<file path="src/rtl/inst_queue.sv">
// Instruction/PC FIFO between fetch and decode. Circular buffer with registered
// head/tail/count; flush clears all state synchronously with top priority.
module inst_queue #(
    parameter int QUEUE_LOG2 = 4,
    parameter int INST_W     = 32,
    parameter int ADDR_W     = 32
) (
    input  logic                  clk,
    input  logic                  rst_n,
    input  logic                  flush,
    input  logic                  in_valid,
    input  logic [INST_W-1:0]     in_inst,
    input  logic [ADDR_W-1:0]     in_pc,
    output logic                  in_ready,
    output logic                  out_valid,
    output logic [INST_W-1:0]     out_inst,
    output logic [ADDR_W-1:0]     out_pc,
    input  logic                  dec_ready,
    output logic [QUEUE_LOG2:0]   count
);

    localparam int unsigned DEPTH = 1 << QUEUE_LOG2;
    localparam logic [QUEUE_LOG2:0] FULL_COUNT = {1'b1, {QUEUE_LOG2{1'b0}}};

    logic [INST_W-1:0]     mem_inst [DEPTH];
    logic [ADDR_W-1:0]     mem_pc   [DEPTH];
    logic [QUEUE_LOG2-1:0] head;
    logic [QUEUE_LOG2-1:0] tail;
    logic                  full;
    logic                  empty;
    logic                  push;
    logic                  pop;

    always_comb begin
        full      = (count == FULL_COUNT);
        empty     = (count == '0);
        in_ready  = !full;
        out_valid = !empty;
        push      = in_valid && !full && !flush;
        pop       = !empty && dec_ready && !flush;
    end

    always_ff @(posedge clk or negedge rst_n) begin
        if (!rst_n) begin
            head  <= '0;
            tail  <= '0;
            count <= '0;
        end else if (flush) begin
            head  <= '0;
            tail  <= '0;
            count <= '0;
        end else begin
            if (push) tail <= tail + 1'b1;
            if (pop)  head <= head + 1'b1;
            case ({push, pop})
                2'b10:   count <= count + 1'b1;
                2'b01:   count <= count - 1'b1;
                default: count <= count;
            endcase
        end
    end

    // Entry storage carries no reset; validity is tracked by count alone.
    always_ff @(posedge clk) begin
        if (push) begin
            mem_inst[tail] <= in_inst;
            mem_pc[tail]   <= in_pc;
        end
    end

    always_comb begin
        out_inst = '0;
        out_pc   = '0;
        if (!empty) begin
            out_inst = mem_inst[head];
            out_pc   = mem_pc[head];
        end
    end

endmodule

</file>
<file path="config.mk">
export PLATFORM = asap7
export DESIGN_NAME = inst_queue
export DESIGN_NICKNAME = d
export VERILOG_FILES = /design/src/rtl/inst_queue.sv
export SDC_FILE = /design/constraint.sdc
export NUM_CORES = 1
export LEC_CHECK = 0
export BUFFER_PORTS_ARGS = -buffer_cell BUFx4_ASAP7_75t_R
export CAP_MARGIN = 10
export CORE_UTILIZATION = 50
export CORNER = BC
export CTS_CLUSTER_SIZE = 25
export DETAILED_ROUTE_END_ITERATION = 7
export PLACE_DENSITY = 0.67
export SKIP_LAST_GASP = 1
export SLEW_MARGIN = 25
export SYNTH_ARGS = -nofsm -noshare
export SYNTH_HDL_FRONTEND = slang
export SYNTH_SLANG_ARGS = --single-unit
</file>
<file path="constraint.sdc">
# times in ps, capacitances in fF
create_clock -name clk -period 410 [get_ports clk]
set_input_delay 20.5 -clock clk [delete_from_list [all_inputs] [get_ports clk]]
set_output_delay 20.5 -clock clk [all_outputs]
set_load 2 [all_outputs]
</file>
## Word level (Yosys, flattened, before mapping)

Memories as Yosys holds them, arrays and structs flattened.
Index checks and enable logic that the tools add are counted.

- Output and inout bits: 71
- Word-level logic and storage cells: 33
- Bits in writable memories: 1024
- Memories kept: 2
- Bits of input ports: 69
- Register bits: 13

- Reductions and logical operators: 11
- Add/sub/neg operators: 4
- Multiplexer cells: 10
- Equal/unequal tests: 3

Memories:

| memory | words | bits a word | read ports | clocked after memory_dff | wr ports | line | source |
|---|---|---|---|---|---|---|---|
| mem_inst | 16 | 32 | 1 | 0 | 1 | 25 | `logic [INST_W-1:0] mem_inst [DEPTH];` |
| mem_pc | 16 | 32 | 1 | 0 | 1 | 26 | `logic [ADDR_W-1:0] mem_pc [DEPTH];` |

Operators with widths:

| cell | count |
|---|---|
| $mux W32 | 2 |
| $mux W4 | 4 |
| $pmux W5 S2 | 1 |
| $add A4 B1 Y4 const B | 2 |
| $add A5 B1 Y5 const B | 1 |
| $eq A5 B5 Y1 const B | 1 |
| $logic_not A5 Y1 | 1 |
| $mux W5 | 1 |
| $sub A5 B1 Y5 const B | 1 |
| $logic_and A1 B1 Y1 | 4 |
| $reduce_bool A2 Y1 | 2 |
| $logic_not A1 Y1 | 3 |
| $reduce_bool A3 Y1 | 1 |
| $eq A2 B1 Y1 const B | 1 |
| $eq A2 B2 Y1 const B | 1 |
| $mux W1 | 2 |

## Depth between registers and ports, before layout

Gate-level depths: netlist of the first run.

- Depth in word-level cells: 7
- Depth in mapped cells: 12

## Worst setup path before layout of the first run

No wires, ideal clock.

- Path type: reg2reg
- From: reg count[0]
- To: reg count[3]
- Buffers on the path: 1
- Required time: 395.1 ps
- Period minus slack after synthesis: 297.1 ps
- Setup slack: 112.9 ps
- Stages on the path, launching flop included: 11
- Arrival time: 282.2 ps
- Cells stage by stage: DFFASRHQNx1 > AND4x2 > AO211x2 > BUFx3 > AND2x2 > INVx1 > FAx1 > FAx1 > NAND2x1 > OA21x2 > AO221x1

- Longest elaborated chain between the ends: 7
- Elaborated cells on any way between the ends: 15

RTL lines:

| item | line | source |
|---|---|---|
| start, declared | 19 | `output logic [QUEUE_LOG2:0] count` |
| start signal, assigned | 56 | `2'b10: count <= count + 1'b1;` |
| start signal, assigned | 57 | `2'b01: count <= count - 1'b1;` |
| start signal, assigned | 58 | `default: count <= count;` |
| $eq A5 B5 Y1 / $logic_not A5 Y1 (equally long branches) | 35, 36 |  |
| $logic_not A1 Y1 (on tied branches) | 39, 40 |  |
| $logic_and A1 B1 Y1 (on tied branches) (2 in series) | 39, 40 |  |
| $eq A2 B1 Y1 / $eq A2 B2 Y1 (equally long branches) | 55 | `case ({push, pop})` |
| $pmux W5 S2 | 55 |  |
| $mux W5 | 48 | `end else if (flush) begin` |

Several ways; a longest one is shown, not always the timed one.
A chain may end at the register's enable or synchronous reset.

## Worst setup path after layout of the first run

- From: reg head[2]
- To: out out_pc[10]

- Longest elaborated chain between the ends: 2

RTL lines:

| item | line | source |
|---|---|---|
| start, declared | 27 | `logic [QUEUE_LOG2-1:0] head;` |
| start signal, assigned | 54 | `if (pop) head <= head + 1'b1;` |
| $mem_v2 Z16 W32 | n/a |  |
| $mux W32 | 74 | `if (!empty) begin` |
| end, declared | 17 | `output logic [ADDR_W-1:0] out_pc,` |

Every way passes these cells.

==> results of run 1 <==
-- critical path, delay by kind of cell (launching register included) --
| kind | cells | cell delay [ps] |
|---|---|---|
| buf+inv | 3 | 82 |
| compound gates | 2 | 97 |
| simple gates | 1 | 15 |
| flops | 1 | 50 |
-- layout make-up --
class | instances | share of cell area, %
Clock buffer | 86 | 2.95
Clock inverter | 11 | 0.193
Inverter | 532 | 3.16
Multi-Input combinational cell | 3351 | 44.1
Sequential cell | 1037 | 41.1
Tap cell | 343 | 1.35
Tie cell | 13 | 0.0770
Timing Repair Buffer | 578 | 7.10
-- synthesized netlist by cell type --
cell type    instances  share of area, %
NAND2x1            839                11
INVx1              531               3.3
AO21x2              56              0.82
BUFx12f              7              0.26
BUFx2              372               3.9
OA33x2             128               2.7
OR2x2                2             0.025
OR5x1                3             0.050
AND5x1               3             0.050
AND4x1              64              0.94
BUFx3               57              0.72
XNOR2x2              2             0.046
INVx3                1             0.010
OR3x1               10              0.13
AND5x2               1             0.042
OA211x2            514               8.6
XOR2x2               1             0.023
AND3x2               1             0.015
NOR2x1             583               7.3
TIEHIx1              1            0.0063
OA21x2             261               3.8
DFFASRHQNx1         13              0.71
OAI21x1             67               1.1
DFFHQNx1          1024                43
BUFx6f              36              0.75
AND3x1              70              0.88
AO21x1             655               8.2
AND4x2               6              0.10
AO211x2              1             0.034
AO221x1              1             0.021
AOI211x1             1             0.025
BUFx4f              43              0.72
OAI22x1              3             0.063
AO222x2              1             0.025
FAx1                 2             0.059
OR4x1                3             0.044
NOR3x1               2             0.046
AND2x2              71              0.89
-- layout by cell type, fill, tap and decap left out, drive strengths merged, types with 2 or more instances in the layout --
cell and count:
DFFHQN 1024, NAND2 839, AO21 711, BUF 664, NOR2 583, INV 541, OA211 514, OA21 261
OA33 128, AND2 71, AND3 71, AND4 70, OAI21 67, DFFASRHQN 13, TIEHI 13, OR3 10
AND5 4, OR5 3, OAI22 3, OR4 3, OR2 2, NOR3 2, XNOR2 2, FA 2
CKINVDC 2
-- timing repair --
action                                  in CTS  in global routing
gates resized for setup                      0                  1
hold endpoints to repair                  1050                  0
hold buffers                               280                  0
endpoints found under the setup margin       0                 15
setup buffers                                0                  0
-- flip-flops by register name, indices dropped and copies added, names as in the netlist --
signal	count
mem_inst	512
mem_pc	512
count	5
head	4
tail	4
-- how the worst min path moves through the flow --
stage / startpoint / to / slack, ps
after CTS: in_pc[3] / mem_pc[5][3]$_DFFE_PP_ / 0.4
after floorplan: rst_n / count[0]$_DFFE_PN0P_ / 4
final: in_inst[8] / mem_inst[7][8]$_DFFE_PP_ / 8
after detailed placement: rst_n / count[2]$_DFFE_PN0P_ / 31
after global routing: in_pc[3] / mem_pc[7][3]$_DFFE_PP_ / 3
after global placement: rst_n / count[3]$_DFFE_PN0P_ / 31
-- per-stage QoR --
step / instances / instance area [um2] / total power [W] / setup WS, ps / util [%]
CTS: 5951 / 739 / 0.0120 / 12.1 / 53.6
global route: 5951 / 739 / 0.0123 / 4.88 / 53.6
finish: 5951 / 739 / 0.0119 / 7.84 / 53.6
detailed placement: 5574 / 695 / 0.00911 / 83.9 / 50.4
global placement: 5574 / 695 / 0.00910 / 86.1 / 50.4
floorplan: 5448 / 696 / 0.00832 / 113 / -
-- routing by layer --
layer | wire length, um | share of wire [%] | GRT usage [%] | vias up
M5 | 251 | 1.7 | 1.48 | 2
M7 | 0 | 0 | 0 | -
M2 | 6160 | 41 | 28.9 | 26700
M3 | 7320 | 49 | 23.3 | 2295
M6 | 1 | 0.0067 | 0 | 0
M1 | - | - | - | 18400
M4 | 1230 | 8.2 | 1.51 | 221
-- kinds of logic (layout without fill, tap and decap cells) --
kind of cell,Yosys count,in the layout,share of synthesized area (%)
simple gates,1658,1658,21.1
buf+inv,1047,1207,9.70
flops,1037,1037,43.6
fa+ha+maj,2,2,0.0587
xor+xnor,3,3,0.0691
compound gates,1688,1688,25.5
other cells,1,13,0.00628
-- where the power goes --
group | switching, W | internal [W] | leakage [nW]
Clock | 0.00137 | 0.00150 | 22.1
Sequential | 0.000420 | 0.00465 | 142
Combinational | 0.00189 | 0.00211 | 340
Total | 0.00367 | 0.00827 | 505
==> metrics.yaml, run 1 <==
worst_setup_path:
  worstSetupPathType: "reg -> out"
  worstPathMaxFanout: 89
  reg2reg_to: "mem_pc[1][23]$_DFFE_PP_"
  r2r-start: "count[0]$_DFFE_PN0P_"
  cp.arrival_ps: 382
  end_kind: "output port"
  path_cells: "BUFx3 -> BUFx6f -> OA211x2 -> OA33x2 -> AND3x1 -> BUFx4"
  cp_slowest_stage_delay_ps: 66
  r2r_setup_slack_ps: 61
  crit_required_ps: 390
  cp-endpoint: "out_pc[10]"
  crit_path_start: "head[2]$_DFFE_PN0P_"
  cp-start-kind: "register"
  slowest_stage: "OA211x2"
  r2r_cells: 7
sta:
  tns_ps: 0
  finalSetupViolCount: 0
  maxSlewViolCount: 0
  worst_slew_pin_slew_ps: 199
  min_period_over_period_pct: 98.1
  rsz0062_at_grt: "false"
  hold_viol_final: 0
  fin_worst_skew_ps: 15.3
  period_minus_slack_ps: 402
  slew_headroom_pct: 37.8
  worst_hold_slack_ps: 7.64
  fmax_ghz: 2.49
cts:
  clock-sinks: 1037
  clock-root-buffer: "BUFx8"
  numCtsBuffers: 53
  clk_path_buf_depth: 3
  cts_tree: "done"
  insertion_delay_ps: 88
  h-tree-depth: 2
  path_clk_slew_ps: 22
global_routing:
  grt_pass1_wl_mm: 22.8
  grt_max_degree: 90
  grt_pass1_vias: 42000
  grt_overflow: 0
  grt_use_total_pct: 11.4
floorplanning:
  coreArea_um2: 1380
  die_y_um: 39.3
  chipWidth_um: 39.3
  io_pins: 140
  initial_core_util_pct: 50.5
  rows: 137
  dieArea_um2: 1550
power_and_ir_drop:
  peakVddDrop_uv: 6250
  leakagePower_nw: 505
  p_per_area_nw_per_um2: 16200
synth:
  synth_seq_cells: 1037
  seq_area_frac_synth_pct: 43.6
  postSynthAreaPerCell_um2: 0.128
  ys_warn_count: 1
  synth_cell_types: 38
  synthCells: 5436
  synth_area_um2: 696
final_layout:
  nNetsFinal: 5637
  syn2layout_area_growth_pct: 6.17
  fillerInstances: 7105
  regArea_um2: 304
  drive_above_1_share_pct: 31.0
  num_antenna_cells: 0
  multi_input_area_um2: 326
routing:
  wl_mm: 15.0
  vias: 47600
  dr.pass1.iters: 4
  drc: 0
  wl_per_cell_um: 2.51
  vias_per_cell: 8.00
  drt_iter0_drc: 1263
  drtAntennaViolNets: 0
min_path:
  min_path_type: "in -> reg"
  hold_depth: 5
place:
  io_buffers: 139
  place.gp.congestion: 0.560
  dp_hpwl_mm: 8.95
job:
  drv_cap: 0
run_status:
  status: "finished, final reports clean"
Power figures use the tool's default switching activity.
==> run 2, diff against run 1 <==
Settings changed: ABC_AREA set to 1, PLACE_DENSITY 0.67 to 0.79.
==> run 2 against run 1 <==
The run now ends with setup timing unresolved; worst hold slack got worse by 1.9 ps; design area increased by 3.8%; critical path depth grew 3; sequential power decreased by 3%; sequential share of layout area shrank 1.5 points; clock-buffer cell count is 3 lower; utilization decreased by 0.90 points; maximum frequency decreased by 2.9%; non-clock buffer count is 3 lower; synthesized area up 5.2%; synthesized cell count shrank 0.13%; die area increased by 4.9%.
==> metrics.yaml, run 2 <==
floorplanning:
  die_y_um: 40.3
  dieArea_um2: 1620
  rows: 141
  coreArea_um2: 1460
  initial_core_util_pct: 50.3
  chipWidth_um: 40.3
  io_pins: 140
sta:
  maxSlewViolCount: 0
  min_period_over_period_pct: 101
  slew_headroom_pct: 20.8
  setup_ws_ps: -4.01
  hold_viol_final: 0
  finalSetupViolCount: 4
  worst_slew_pin_slew_ps: 254
  rsz0062_at_grt: "false"
  period_minus_slack_ps: 414
  worst_hold_slack_ps: 5.78
  fmax_ghz: 2.42
  fin_worst_skew_ps: 11.5
cts:
  numCtsBuffers: 52
  h-tree-depth: 2
  clock-sinks: 1037
  path_clk_slew_ps: 17
  cts_tree: "done"
  insertion_delay_ps: 85
  clock-root-buffer: "BUFx8"
  clk_path_buf_depth: 3
synth:
  synthTopCellsByArea: "DFFHQNx1, OA21x2, NAND2x1, NOR2x1, AOI21x1"
  synth_xor_area_share_pct: 0.0657
  synth_cell_types: 30
  synthTopCellsByCount: "OA21x2, NAND2x1, DFFHQNx1, NOR2x1, AOI21x1"
  yosysTopAreaCellShare_pct: 40.8
  postSynthAreaPerCell_um2: 0.135
  ys_async_sr_fraction_pct: 1.25
  synth_seq_cells: 1037
  synth_simple_gate_area_share_pct: 19.2
  ys_warn_count: 1
  synthFlopType: "DFFHQNx1"
  synth_area_um2: 732
  synth_fa_ha_area_share_pct: 0.0558
  synth.most_common_cell: "OA21x2"
  synthCells: 5429
  synth_compound_area_share_pct: 32.0
  yosysTopAreaCell: "DFFHQNx1"
  synth_comb_area_leader: "compound AO/OA/AOI/OAI gates"
  seq_area_frac_synth_pct: 41.5
min_path:
  hold_depth: 5
  min_path_type: "in -> reg"
worst_setup_path:
  path_cells: "BUFx3 -> BUFx3 -> BUFx6f -> AO21x1 -> AOI21x1 -> OA21x2 -> OAI21x1 -> AOI21x1 -> BUFx4"
  cp_num_buf_inv: 4
  cp_top_family: "compound AO/OA/AOI/OAI gates"
  cp-start-kind: "register"
  r2r_cells: 9
  cp.arrival_ps: 394
  slowest_stage: "DFFASRHQNx1"
  cp_slowest_stage_delay_ps: 52
  worstPathMaxFanout: 72
  crit_required_ps: 390
  crit_cells: 9
  worstSetupPathType: "reg -> out"
  end_kind: "output port"
place:
  io_buffers: 139
  dp_hpwl_mm: 8.96
  place.gp.congestion: 0.551
  place_inst: 5587
final_layout:
  layout.cells.non_filler: 5954
  top_regs: "mem_inst (512), mem_pc (512), count (5)"
  final_cell_mix: "OA21x2, NAND2x1, DFFHQNx1"
  drive_above_1_share_pct: 40.1
  final_core_util_pct: 52.7
  nNetsFinal: 5632
  fillerInstances: 7030
  syn2layout_area_growth_pct: 4.83
  num_antenna_cells: 0
  final_common_cell: "OA21x2"
power_and_ir_drop:
  p_total_w: 0.0141
  p_per_area_nw_per_um2: 18300
  peakVddDrop_uv: 8160
  leakagePower_nw: 565
routing:
  dr_wl_m4_mm: 1.34
  wl_per_cell_um: 2.51
  drt-m2-wl_mm: 5.90
  routed-wl-m3_mm: 7.49
  drtAntennaViolNets: 0
  drt_iter0_drc: 926
  dr.pass1.iters: 4
  vias_per_cell: 8.11
  drc: 0
  vias: 48300
  wl_mm: 14.9
global_routing:
  grt_pass1_vias: 43300
  grt_overflow: 0
  grt_max_degree: 115
  grt_pass1_wl_mm: 23.1
  grt_use_total_pct: 10.8
job:
  drv_cap: 0
run_status:
  status: "finished, violations left"
  failed_checks: "setup timing"
==> run 2: timing repair <==
action                                  4_1_cts  5_1_grt
endpoints found under the hold margin      1050        0
resized for setup                             0        3
hold buffers                                271        0
setup buffers                                 2        0
endpoints found under the setup margin        5       21
==> run 2: path summary, 6_finish.rpt <==
path	from	endpoint	slack (ps)
max	head[0]$_DFFE_PN0P_	out_inst[16]	-4
min	in_pc[28]	mem_pc[10][28]$_DFFE_PP_	6
max reg2reg	count[0]$_DFFE_PN0P_	mem_inst[1][26]$_DFFE_PP_	46
min reg2reg	mem_pc[4][20]$_DFFE_PP_	mem_pc[4][20]$_DFFE_PP_	44
max in group asynchronous	rst_n	head[0]$_DFFE_PN0P_	377
min in group asynchronous	rst_n	count[0]$_DFFE_PN0P_	13
==> run 2: final cells by class <==
| cell class | count | area [um2] | area share (%) |
|---|---|---|---|
| multi-input cells | 3861 | 376 | 49.0 |
| clock buffers | 83 | 22.0 | 2.87 |
| inverters | 21 | 1.11 | 0.144 |
| repair buffers | 575 | 52.8 | 6.88 |
| flip-flops and latches | 1037 | 304 | 39.6 |
| well taps | 353 | 10.3 | 1.34 |
| tie cells | 13 | 0.569 | 0.0741 |
| clock inverters | 11 | 1.15 | 0.150 |
==> run 2: report_power, final <==
group | switching (W) | internal (W)
combinational | 0.00314 | 0.00313
sequential | 0.000357 | 0.00454
clock | 0.00137 | 0.00153
total | 0.00487 | 0.00920
==> run 2: kinds of logic after synthesis <==
group,after synthesis
xor+xnor,3
other cells,1
flops,1037
simple gates,1592
compound gates,2264
fa+ha+maj,2
buf+inv,530
==> run 2: per-stage QoR <==
step,TNS (ps),instance area [um2],setup WS [ps]
floorplan,0,732,111
global placement,0,724,75.2
detailed placement,0,724,69.8
CTS,0,767,3.52
global route,0,767,3.62
finish,-13.8,767,-4.01
==> run 2: worst min-delay path, cell delays in order <==
cell    delay [ps]
BUFx2           10
BUFx2           12
BUFx4           17
BUFx2           24
OA21x2          21
==> run 2: routing by layer <==
| metal | track usage, % | share of wire [%] |
|---|---|---|
| M2 | 26.8 | 40 |
| M3 | 22.9 | 50 |
| M4 | 1.38 | 9.0 |
| M5 | 1.27 | 1.4 |
| M6 | 0 | 0 |
| M7 | 0 | 0 |
